**config.mk**
```make
export PLATFORM = asap7
export DESIGN_NAME = ram_pattern_tester
export DESIGN_NICKNAME = d
export VERILOG_FILES = /design/src/rtl/ram_tester_pkg.sv /design/src/rtl/ram_pattern_gen.sv /design/src/rtl/ram_pattern_tester.sv
export SDC_FILE = /design/constraint.sdc
export NUM_CORES = 1
export LEC_CHECK = 0
export BUFFER_PORTS_ARGS = -buffer_cell BUFx2_ASAP7_75t_R
export CORE_ASPECT_RATIO = 1.75
export CORE_MARGIN = 1
export CORE_UTILIZATION = 35
export CORNER = BC
export DETAILED_ROUTE_END_ITERATION = 8
export PLACE_DENSITY = 0.67
export SYNTH_ARGS = -nofsm -noshare
export SYNTH_HDL_FRONTEND = slang
export SYNTH_HIERARCHICAL = 1
export SYNTH_MINIMUM_KEEP_SIZE = 0
export SYNTH_SLANG_ARGS = --single-unit
```
**constraint.sdc**
```tcl
# times in ps, capacitances in fF
create_clock -name clk -period 495 [get_ports clk]
set_input_delay 74.25 -clock clk [delete_from_list [all_inputs] [get_ports clk]]
set_output_delay 74.25 -clock clk [all_outputs]
set_load 2 [all_outputs]
```
**src/rtl/ram_tester_pkg.sv**
```systemverilog
// Shared types and constants for the RAM pattern BIST sequencer.
package ram_tester_pkg;

  localparam int DEPTH = 256;

  localparam logic [7:0] LFSR_TAPS = 8'hB8;

  localparam logic [1:0] MODE_ADDR  = 2'd0;
  localparam logic [1:0] MODE_INV   = 2'd1;
  localparam logic [1:0] MODE_LFSR  = 2'd2;
  localparam logic [1:0] MODE_CONST = 2'd3;

  typedef enum logic [2:0] {
    S_IDLE,
    S_WRITE,
    S_READ,
    S_DRAIN,
    S_DONE
  } state_t;

endpackage

```
**src/rtl/ram_pattern_gen.sv**
```systemverilog
// Pattern source for the BIST: one instance is reloaded between the write and
// read passes so both passes see the same sequence.
module ram_pattern_gen
  import ram_tester_pkg::*;
#(
  parameter int AW = 8,
  parameter int DW = 8
) (
  input  logic          clk,
  input  logic          reset_n,
  input  logic          load,
  input  logic          advance,
  input  logic [1:0]    mode,
  input  logic [DW-1:0] seed,
  output logic [DW-1:0] pattern
);

  logic [AW-1:0] cnt;
  logic [DW-1:0] lfsr;

  // Load wins over advance so the last write cycle can rewind for the read pass.
  always_ff @(posedge clk or negedge reset_n) begin
    if (!reset_n) begin
      cnt  <= '0;
      lfsr <= DW'(1);
    end else if (load) begin
      cnt  <= '0;
      lfsr <= (seed == '0) ? DW'(1) : seed;
    end else if (advance) begin
      cnt  <= cnt + AW'(1);
      lfsr <= {lfsr[DW-2:0], ^(lfsr & DW'(LFSR_TAPS))};
    end
  end

  always_comb begin
    pattern = '0;
    case (mode)
      MODE_ADDR:  pattern = DW'(cnt);
      MODE_INV:   pattern = ~DW'(cnt);
      MODE_LFSR:  pattern = lfsr;
      MODE_CONST: pattern = seed;
      default:    pattern = '0;
    endcase
  end

endmodule

```
**src/rtl/ram_pattern_tester.sv**
```systemverilog
// BIST sequencer for a 256x8 single-port RAM: fill with a pattern, read back,
// compare against the regenerated stream one cycle behind the read.
module ram_pattern_tester
  import ram_tester_pkg::*;
#(
  parameter int AW = 8,
  parameter int DW = 8
) (
  input  logic          clk,
  input  logic          reset_n,
  input  logic          start,
  input  logic          abort,
  input  logic [1:0]    mode,
  input  logic [DW-1:0] seed,
  output logic          busy,
  output logic          done,
  output logic          pass,
  output logic [AW:0]   err_count,
  output logic [AW-1:0] first_err_addr,
  output logic [DW-1:0] first_err_data,
  output logic          ram_ce,
  output logic          ram_wre,
  output logic          ram_oce,
  output logic          ram_reset,
  output logic [AW-1:0] ram_ad,
  output logic [DW-1:0] ram_din,
  input  logic [DW-1:0] ram_dout
);

  state_t        state, state_next;
  logic [AW-1:0] addr, addr_d;
  logic [1:0]    mode_r;
  logic [DW-1:0] seed_r, exp_d, pattern, gen_seed;
  logic          vld_d, first_seen, gen_load, gen_adv, mismatch;

  // While idle the generator loads straight from the inputs sampled with start.
  assign gen_seed = (state == S_IDLE) ? seed : seed_r;

  ram_pattern_gen #(.AW(AW), .DW(DW)) u_gen (
    .clk     (clk),
    .reset_n (reset_n),
    .load    (gen_load),
    .advance (gen_adv),
    .mode    (mode_r),
    .seed    (gen_seed),
    .pattern (pattern)
  );

  always_ff @(posedge clk or negedge reset_n) begin
    if (!reset_n) state <= S_IDLE;
    else          state <= state_next;
  end

  always_comb begin
    state_next = state;
    gen_load   = 1'b0;
    gen_adv    = 1'b0;
    ram_ce     = 1'b0;
    ram_wre    = 1'b0;
    done       = 1'b0;
    case (state)
      S_IDLE: begin
        if (start) begin
          gen_load   = 1'b1;
          state_next = S_WRITE;
        end
      end
      S_WRITE: begin
        ram_ce  = 1'b1;
        ram_wre = 1'b1;
        gen_adv = 1'b1;
        if (addr == '1) begin
          gen_load   = 1'b1;
          state_next = S_READ;
        end
      end
      S_READ: begin
        ram_ce  = 1'b1;
        gen_adv = 1'b1;
        if (addr == '1) state_next = S_DRAIN;
      end
      S_DRAIN: state_next = S_DONE;
      S_DONE: begin
        done       = 1'b1;
        state_next = S_IDLE;
      end
      default: state_next = S_IDLE;
    endcase
    if (abort && state != S_IDLE) state_next = S_IDLE;
  end

  assign mismatch  = vld_d && (ram_dout != exp_d);
  assign busy      = (state != S_IDLE);
  assign ram_ad    = addr;
  assign ram_din   = (state == S_WRITE) ? pattern : '0;
  assign ram_oce   = 1'b1;
  assign ram_reset = 1'b0;

  // Start clears results last so it overrides any compare on the same edge.
  always_ff @(posedge clk or negedge reset_n) begin
    if (!reset_n) begin
      addr           <= '0;
      addr_d         <= '0;
      mode_r         <= MODE_ADDR;
      seed_r         <= '0;
      exp_d          <= '0;
      vld_d          <= 1'b0;
      err_count      <= '0;
      first_err_addr <= '0;
      first_err_data <= '0;
      first_seen     <= 1'b0;
      pass           <= 1'b0;
    end else begin
      exp_d  <= pattern;
      addr_d <= addr;
      vld_d  <= (state == S_READ) && !abort;
      if (state == S_WRITE || state == S_READ) addr <= addr + AW'(1);
      if (mismatch) begin
        err_count <= err_count + (AW+1)'(1);
        if (!first_seen) begin
          first_seen     <= 1'b1;
          first_err_addr <= addr_d;
          first_err_data <= ram_dout;
        end
      end
      if (state_next == S_DONE) pass <= (err_count == '0) && !mismatch;
      if (state == S_IDLE && start) begin
        addr           <= '0;
        mode_r         <= mode;
        seed_r         <= seed;
        vld_d          <= 1'b0;
        err_count      <= '0;
        first_err_addr <= '0;
        first_err_data <= '0;
        first_seen     <= 1'b0;
        pass           <= 1'b0;
      end
    end
  end

endmodule

```
* Word-level counts from Yosys, hierarchy flattened
Index checks and enable logic that the tools add are counted.
** Operators by class
- Order comparisons :: 0
- Bitwise logic cells :: 1
- Equal/unequal tests :: 11
- Multiplexer cells :: 34
- $add $sub $neg :: 3
- Shift operators :: 0
- Reduce and logical (&&, ||, !) cells :: 20
- $mul :: 0
- Divide/modulo/power cells :: 0
** Operators with widths (count)
- $mux 8 :: 15
- $pmux 8 s4 :: 1
- $mux 9 :: 2
- $add 8x1->8 const B :: 2
- $mux 3 :: 4
- $pmux 3 s4 :: 1
- $mux 1 :: 10
- $add 9x1->9 const B :: 1
- $logic_not 9->1 :: 1
- $eq 8x8->1 const B :: 1
- $logic_not 8->1 :: 1
- $ne 8x8->1 :: 1
- $not 8->8 :: 1
- $reduce_bool 2->1 :: 4
- $reduce_xor 8->1 :: 1
- $eq 3x2->1 const B :: 2
- $eq 3x3->1 const B :: 2
- $logic_and 1x1->1 :: 5
- $eq 2x2->1 const B :: 2
- $eq 3x1->1 const B :: 1
- $logic_not 3->1 :: 1
- $reduce_bool 3->1 :: 1
- $eq 2x1->1 const B :: 1
- $logic_not 1->1 :: 2
- 6 further kinds :: 6
** Word-level totals
- Memory bits (writable) :: 0
- Register bits :: 81
- Latch bits :: 0
- Memories kept :: 0
- Output and inout bits :: 48
- Bits of input ports :: 22
- Memory bits (read-only) :: 0

* Depth between registers and ports, before layout
- Depth after elaboration :: 7
- Depth in mapped cells :: 9

* Hierarchy
Netlist, hierarchy kept.
** By module, submodules not included
- ram_pattern_tester :: cells each 307, instances 1, area an instance 45.825 um^2
- ram_pattern_gen :: cells each 127, instances 1, area an instance 17.000 um^2

* Worst setup path after synthesis
No wires, ideal clock.
- Kind :: register to output
- Start point :: reg state[2]
- End point :: out ram_din[3]
- Arrival time :: 198.1 ps
- Stages on the path, launching flop included :: 10
- Buffers on the path :: 1
- Slack :: 222.7 ps
- Cell sequence :: DFFASRHQNx1 AND3x1 BUFx2 NOR2x1 AO21x1 NAND2x1 OA211x2 INVx1 OA21x2 AND2x2
** On the way
- Longest elaborated chain between the ends :: 4
- Elaborated cells between the ends (all ways) :: 5
- Classes of those cells :: eq/ne (1); mux (3); reduce/logical (1)
** Ends and longest elaborated chain
- start, declared :: RTL line ram_pattern_tester.sv:30 : state_t state, state_next;
- start signal, assigned :: RTL line ram_pattern_tester.sv:51 : else state <= state_next;
- $logic_not 3->1 :: RTL line ram_pattern_tester.sv:37 : assign gen_seed = (state == S_IDLE) ? seed : seed_r;
- $mux 8 :: RTL line ram_pattern_tester.sv:37
- named net gen_seed[3] :: RTL line ram_pattern_tester.sv:33 : logic [DW-1:0] seed_r, exp_d, pattern, gen_seed;
- $pmux 8 s4 :: RTL line ram_pattern_gen.sv:37 : case (mode)
- named net pattern[3] :: RTL line ram_pattern_tester.sv:33
- $mux 8 :: RTL line ram_pattern_tester.sv:95 : assign ram_din = (state == S_WRITE) ? pattern : '0;
- end, declared :: RTL line ram_pattern_tester.sv:26 : output logic [DW-1:0] ram_din,
The timed path passes the listed nets, and every way through them passes these cells.

* Final worst setup path
- Start point :: reg state[1]
- End point :: out ram_din[6]
Same word-level chain as after synthesis.

==> impl_metrics.toml <==
[pwr]
p_leak_nw = 35.6
swShare_pct = 38.4
power.internal_uw = 601
p_sw_uw = 375
seq_power_share_pct = 33.3
combPwrFrac_pct = 49.4
peakVddDrop_mv = 2.66
power_uw = 975
clkPwrFrac_pct = 17.4
powerDensity_mw_per_mm2 = 13100

[floorplan]
die-height_um = 19.7
core_area_um2 = 177
dieWidth_um = 12.1
dieArea_um2 = 239
rows = 65
start_util_pct = 35.5
io_pins = 70

[status]
status = "completed"

[worst_setup_path]
cp-start-kind = "register"
cp_slowest_stage_delay_ps = 73
cp_max_fo = 22
reg2reg_from = "state[1]"
rr_worst_depth = 7
crit_buf_inv = 2
cp_cell_sequence = "AND3x1 > NOR2x1 > AO21x1 > NAND2x1 > OA211x2 > INVx1 > OA21x2 > AND2x2 > BUFx2"
r2r_slack_ps = 155
cp_slowest_cell = "AND3x1"
rr_endpoint = "u_gen/cnt[7]"
cp_data_required_time_ps = 421
critical_path_arrival_ps = 309
endpoint_kind = "primary output"
crit_start = "state[1]"
endpoint = "ram_din[6]"
path_delay_family = "simple AND/OR/NAND/NOR gates"
path_depth = 9
path_class = "register to primary output"

[global_route]
use_m4_pct = 1.76
globalRouteTotalUtil_pct = 6.31
grt_first_pass_wirelength_mm = 1.94
grt.overflow.total = 0
globalRoute.busiestLayer = "M3"
grt_pass1_vias = 3989
grt_use_m2_pct = 11.4
gr-usage-m3_pct = 14.5
grt_max_degree = 52

[clock_network]
clock_path_buffers = 2
hold_buffers = 0
numCtsBuffers = 9
clk_pin_slew_worst_paths_ps = 20
cts_root_buffer = "BUFx4"
cts_tree = "done"
insertion_delay_ps = 49
ctsHtreeMaxLevel = 3
post-cts-setup-buffer-count = 0
post_cts_resized = 0
clock-sinks = 81

[synth]
yosysUniqueCellTypes = 33
ys_ff_latch = 81
synthAdderAreaFrac_pct = 0
yosysWarnings = 33
yosys.area.top_type_share_pct = 48.9
synth_comb_area_leader = "simple AND/OR/NAND/NOR gates"
synth-simple-area-share_pct = 19.5
synth_area_per_cell_um2 = 0.145
synth-xor-area-share_pct = 6.06
yosysTopAreaCell = "DFFASRHQNx1"
synth-compound-area-share_pct = 17.1
netlist_area_um2 = 62.8
seq_area_frac_synth_pct = 48.9
synth_area_leaders = "DFFASRHQNx1 49%, OA211x2 5.6%, AO21x1 5.4%, NAND2x1 4.7%, INVx1 4.4%"
synthCells = 434

[final_layout]
final_nets = 594
final_util_pct = 42.2
num_antenna_cells = 0
final_cells = 707
fill_cells = 945
area_growth_pct = 18.9
drive_gt1_share_pct = 32.2

[sta]
fin_crit_ps = 383
period_share_pct = 77.4
slew_headroom_pct = 42.4
hold_viol = 0
grt_setup_unrepaired = "false"
fin_skew_ps = 3.38
tns_ps = 0
setup_viol = 0
tightest_slew_ps = 184
max_freq_mhz = 2610
finalMaxSlewViolations = 0

[route]
wl_per_cell_um = 1.69
wl_mm = 1.20
vias = 4163
detail-route-antenna-nets = 0
drc = 0
drtPass1Iterations = 3
via_per_inst = 5.89
drt_iter0_drc = 153

[placed_design]
hpwlAfterDp_um = 922
placed_cells = 691
io_buffers = 67
gp_congestion = 0.510

[flow_run]
maxCapViolCount = 0

[hold_path]
worst_hold_path_type = "primary input to register"
flip-flops by register name (all words and copies together), names as in the netlist:
| name | flops |
|---|---|
| ram_ad | 8 |
| exp_d | 8 |
| err_count | 9 |
| vld_d | 1 |
| first_seen | 1 |
| addr_d | 8 |
| mode_r | 2 |
| u_gen/lfsr | 8 |
| state | 3 |
| first_err_data | 8 |
| pass | 1 |
| seed_r | 8 |
| u_gen/cnt | 8 |
| first_err_addr | 8 |
worst reg2reg max path: cells and delay by family, from the launching register on:
kind            cells  stage delay, ps
simple gates        5             201
flops               1              55
compound gates      1              45
xor+xnor            1              26
layer usage:
metal,part of all wire (%),wire [µm]
M5,4.4,53
M6,0,0
M2,31,375
M7,0,0
M4,6.8,82
M3,57,686
stage by stage:
| step | setup WS [ps] | hold slack, ps | cell area, µm² |
|---|---|---|---|
| finish | 112 | 33.0 | 74.7 |
| global route | 99.0 | 30.2 | 74.7 |
| CTS | 111 | 31.7 | 74.7 |
| detailed placement | 160 | 41.7 | 72.9 |
| global placement | 165 | 42.0 | 72.9 |
| floorplan | 223 | 38.6 | 66.3 |
cells in the mapped netlist, drive strengths merged:
library cell  count
OA21             17
DFFASRHQN        81
AND2             24
AOI21             3
NAND2            34
INV              65
BUF              22
AOI211            1
OR3               8
XNOR2            12
TIELO             1
OR2               6
AO32              1
OA211            30
XOR2             11
OR4              11
TIEHI             2
OAI21             9
NOR2             23
AND5              1
AO21             43
AND3             24
AND4              5
cell families (layout without fill, tap and decap cells):
logic type	after synthesis	after routing
flip-flops	81	81
XOR/XNOR	23	23
AND/OR/NAND/NOR	136	136
buffers and inverters	87	150
other	3	83
AO/OA/AOI/OAI	104	104
layout by cell type (no fill, tap or decap), types with 6 or more instances in the layout:
cell type,instances
OAI21x1,9
DFFASRHQNx1,81
OA21x2,17
XOR2x1,8
INVx1,63
TIEHIx1,82
OR2x2,6
OR4x1,11
NAND2x1,34
AO21x1,39
BUFx2,68
OR3x1,8
OA211x2,30
XNOR2x2,12
AND2x2,24
AND3x1,24
BUFx4,9
NOR2x1,22
power by group through the flow:
stage | clock network [mW] | logic, mW | registers, mW
6_report | 0.169 | 0.482 | 0.325
5_1_grt | 0.179 | 0.503 | 0.328
4_1_cts | 0.172 | 0.484 | 0.325
3_5_place_dp | 0 | 0.482 | 0.331
3_3_place_gp | 0 | 0.478 | 0.330
2_1_floorplan | 0 | 0.419 | 0.325
worst min path at each step:
stage,slack (ps),start,cells past startpoint,to
finish,33,abort,2,state[0]
global route,30,abort,2,state[0]
CTS,32,abort,2,state[0]
detailed placement,42,first_seen,1,first_seen
global placement,42,first_seen,1,first_seen
floorplan,39,first_seen,1,first_seen
area by class of cell:
cell class | instances | area, µm² | share of cell area [%]
inverter | 65 | 2.90 | 3.88
tie | 83 | 3.63 | 4.86
clock inverter | 3 | 0.262 | 0.351
timing repair buffer | 69 | 5.06 | 6.77
multi-input combinational | 263 | 26.8 | 35.9
sequential | 81 | 30.7 | 41.1
clock buffer | 13 | 1.57 | 2.11
tap | 130 | 3.79 | 5.07
No activity file was read; power rests on OpenSTA's default activity.
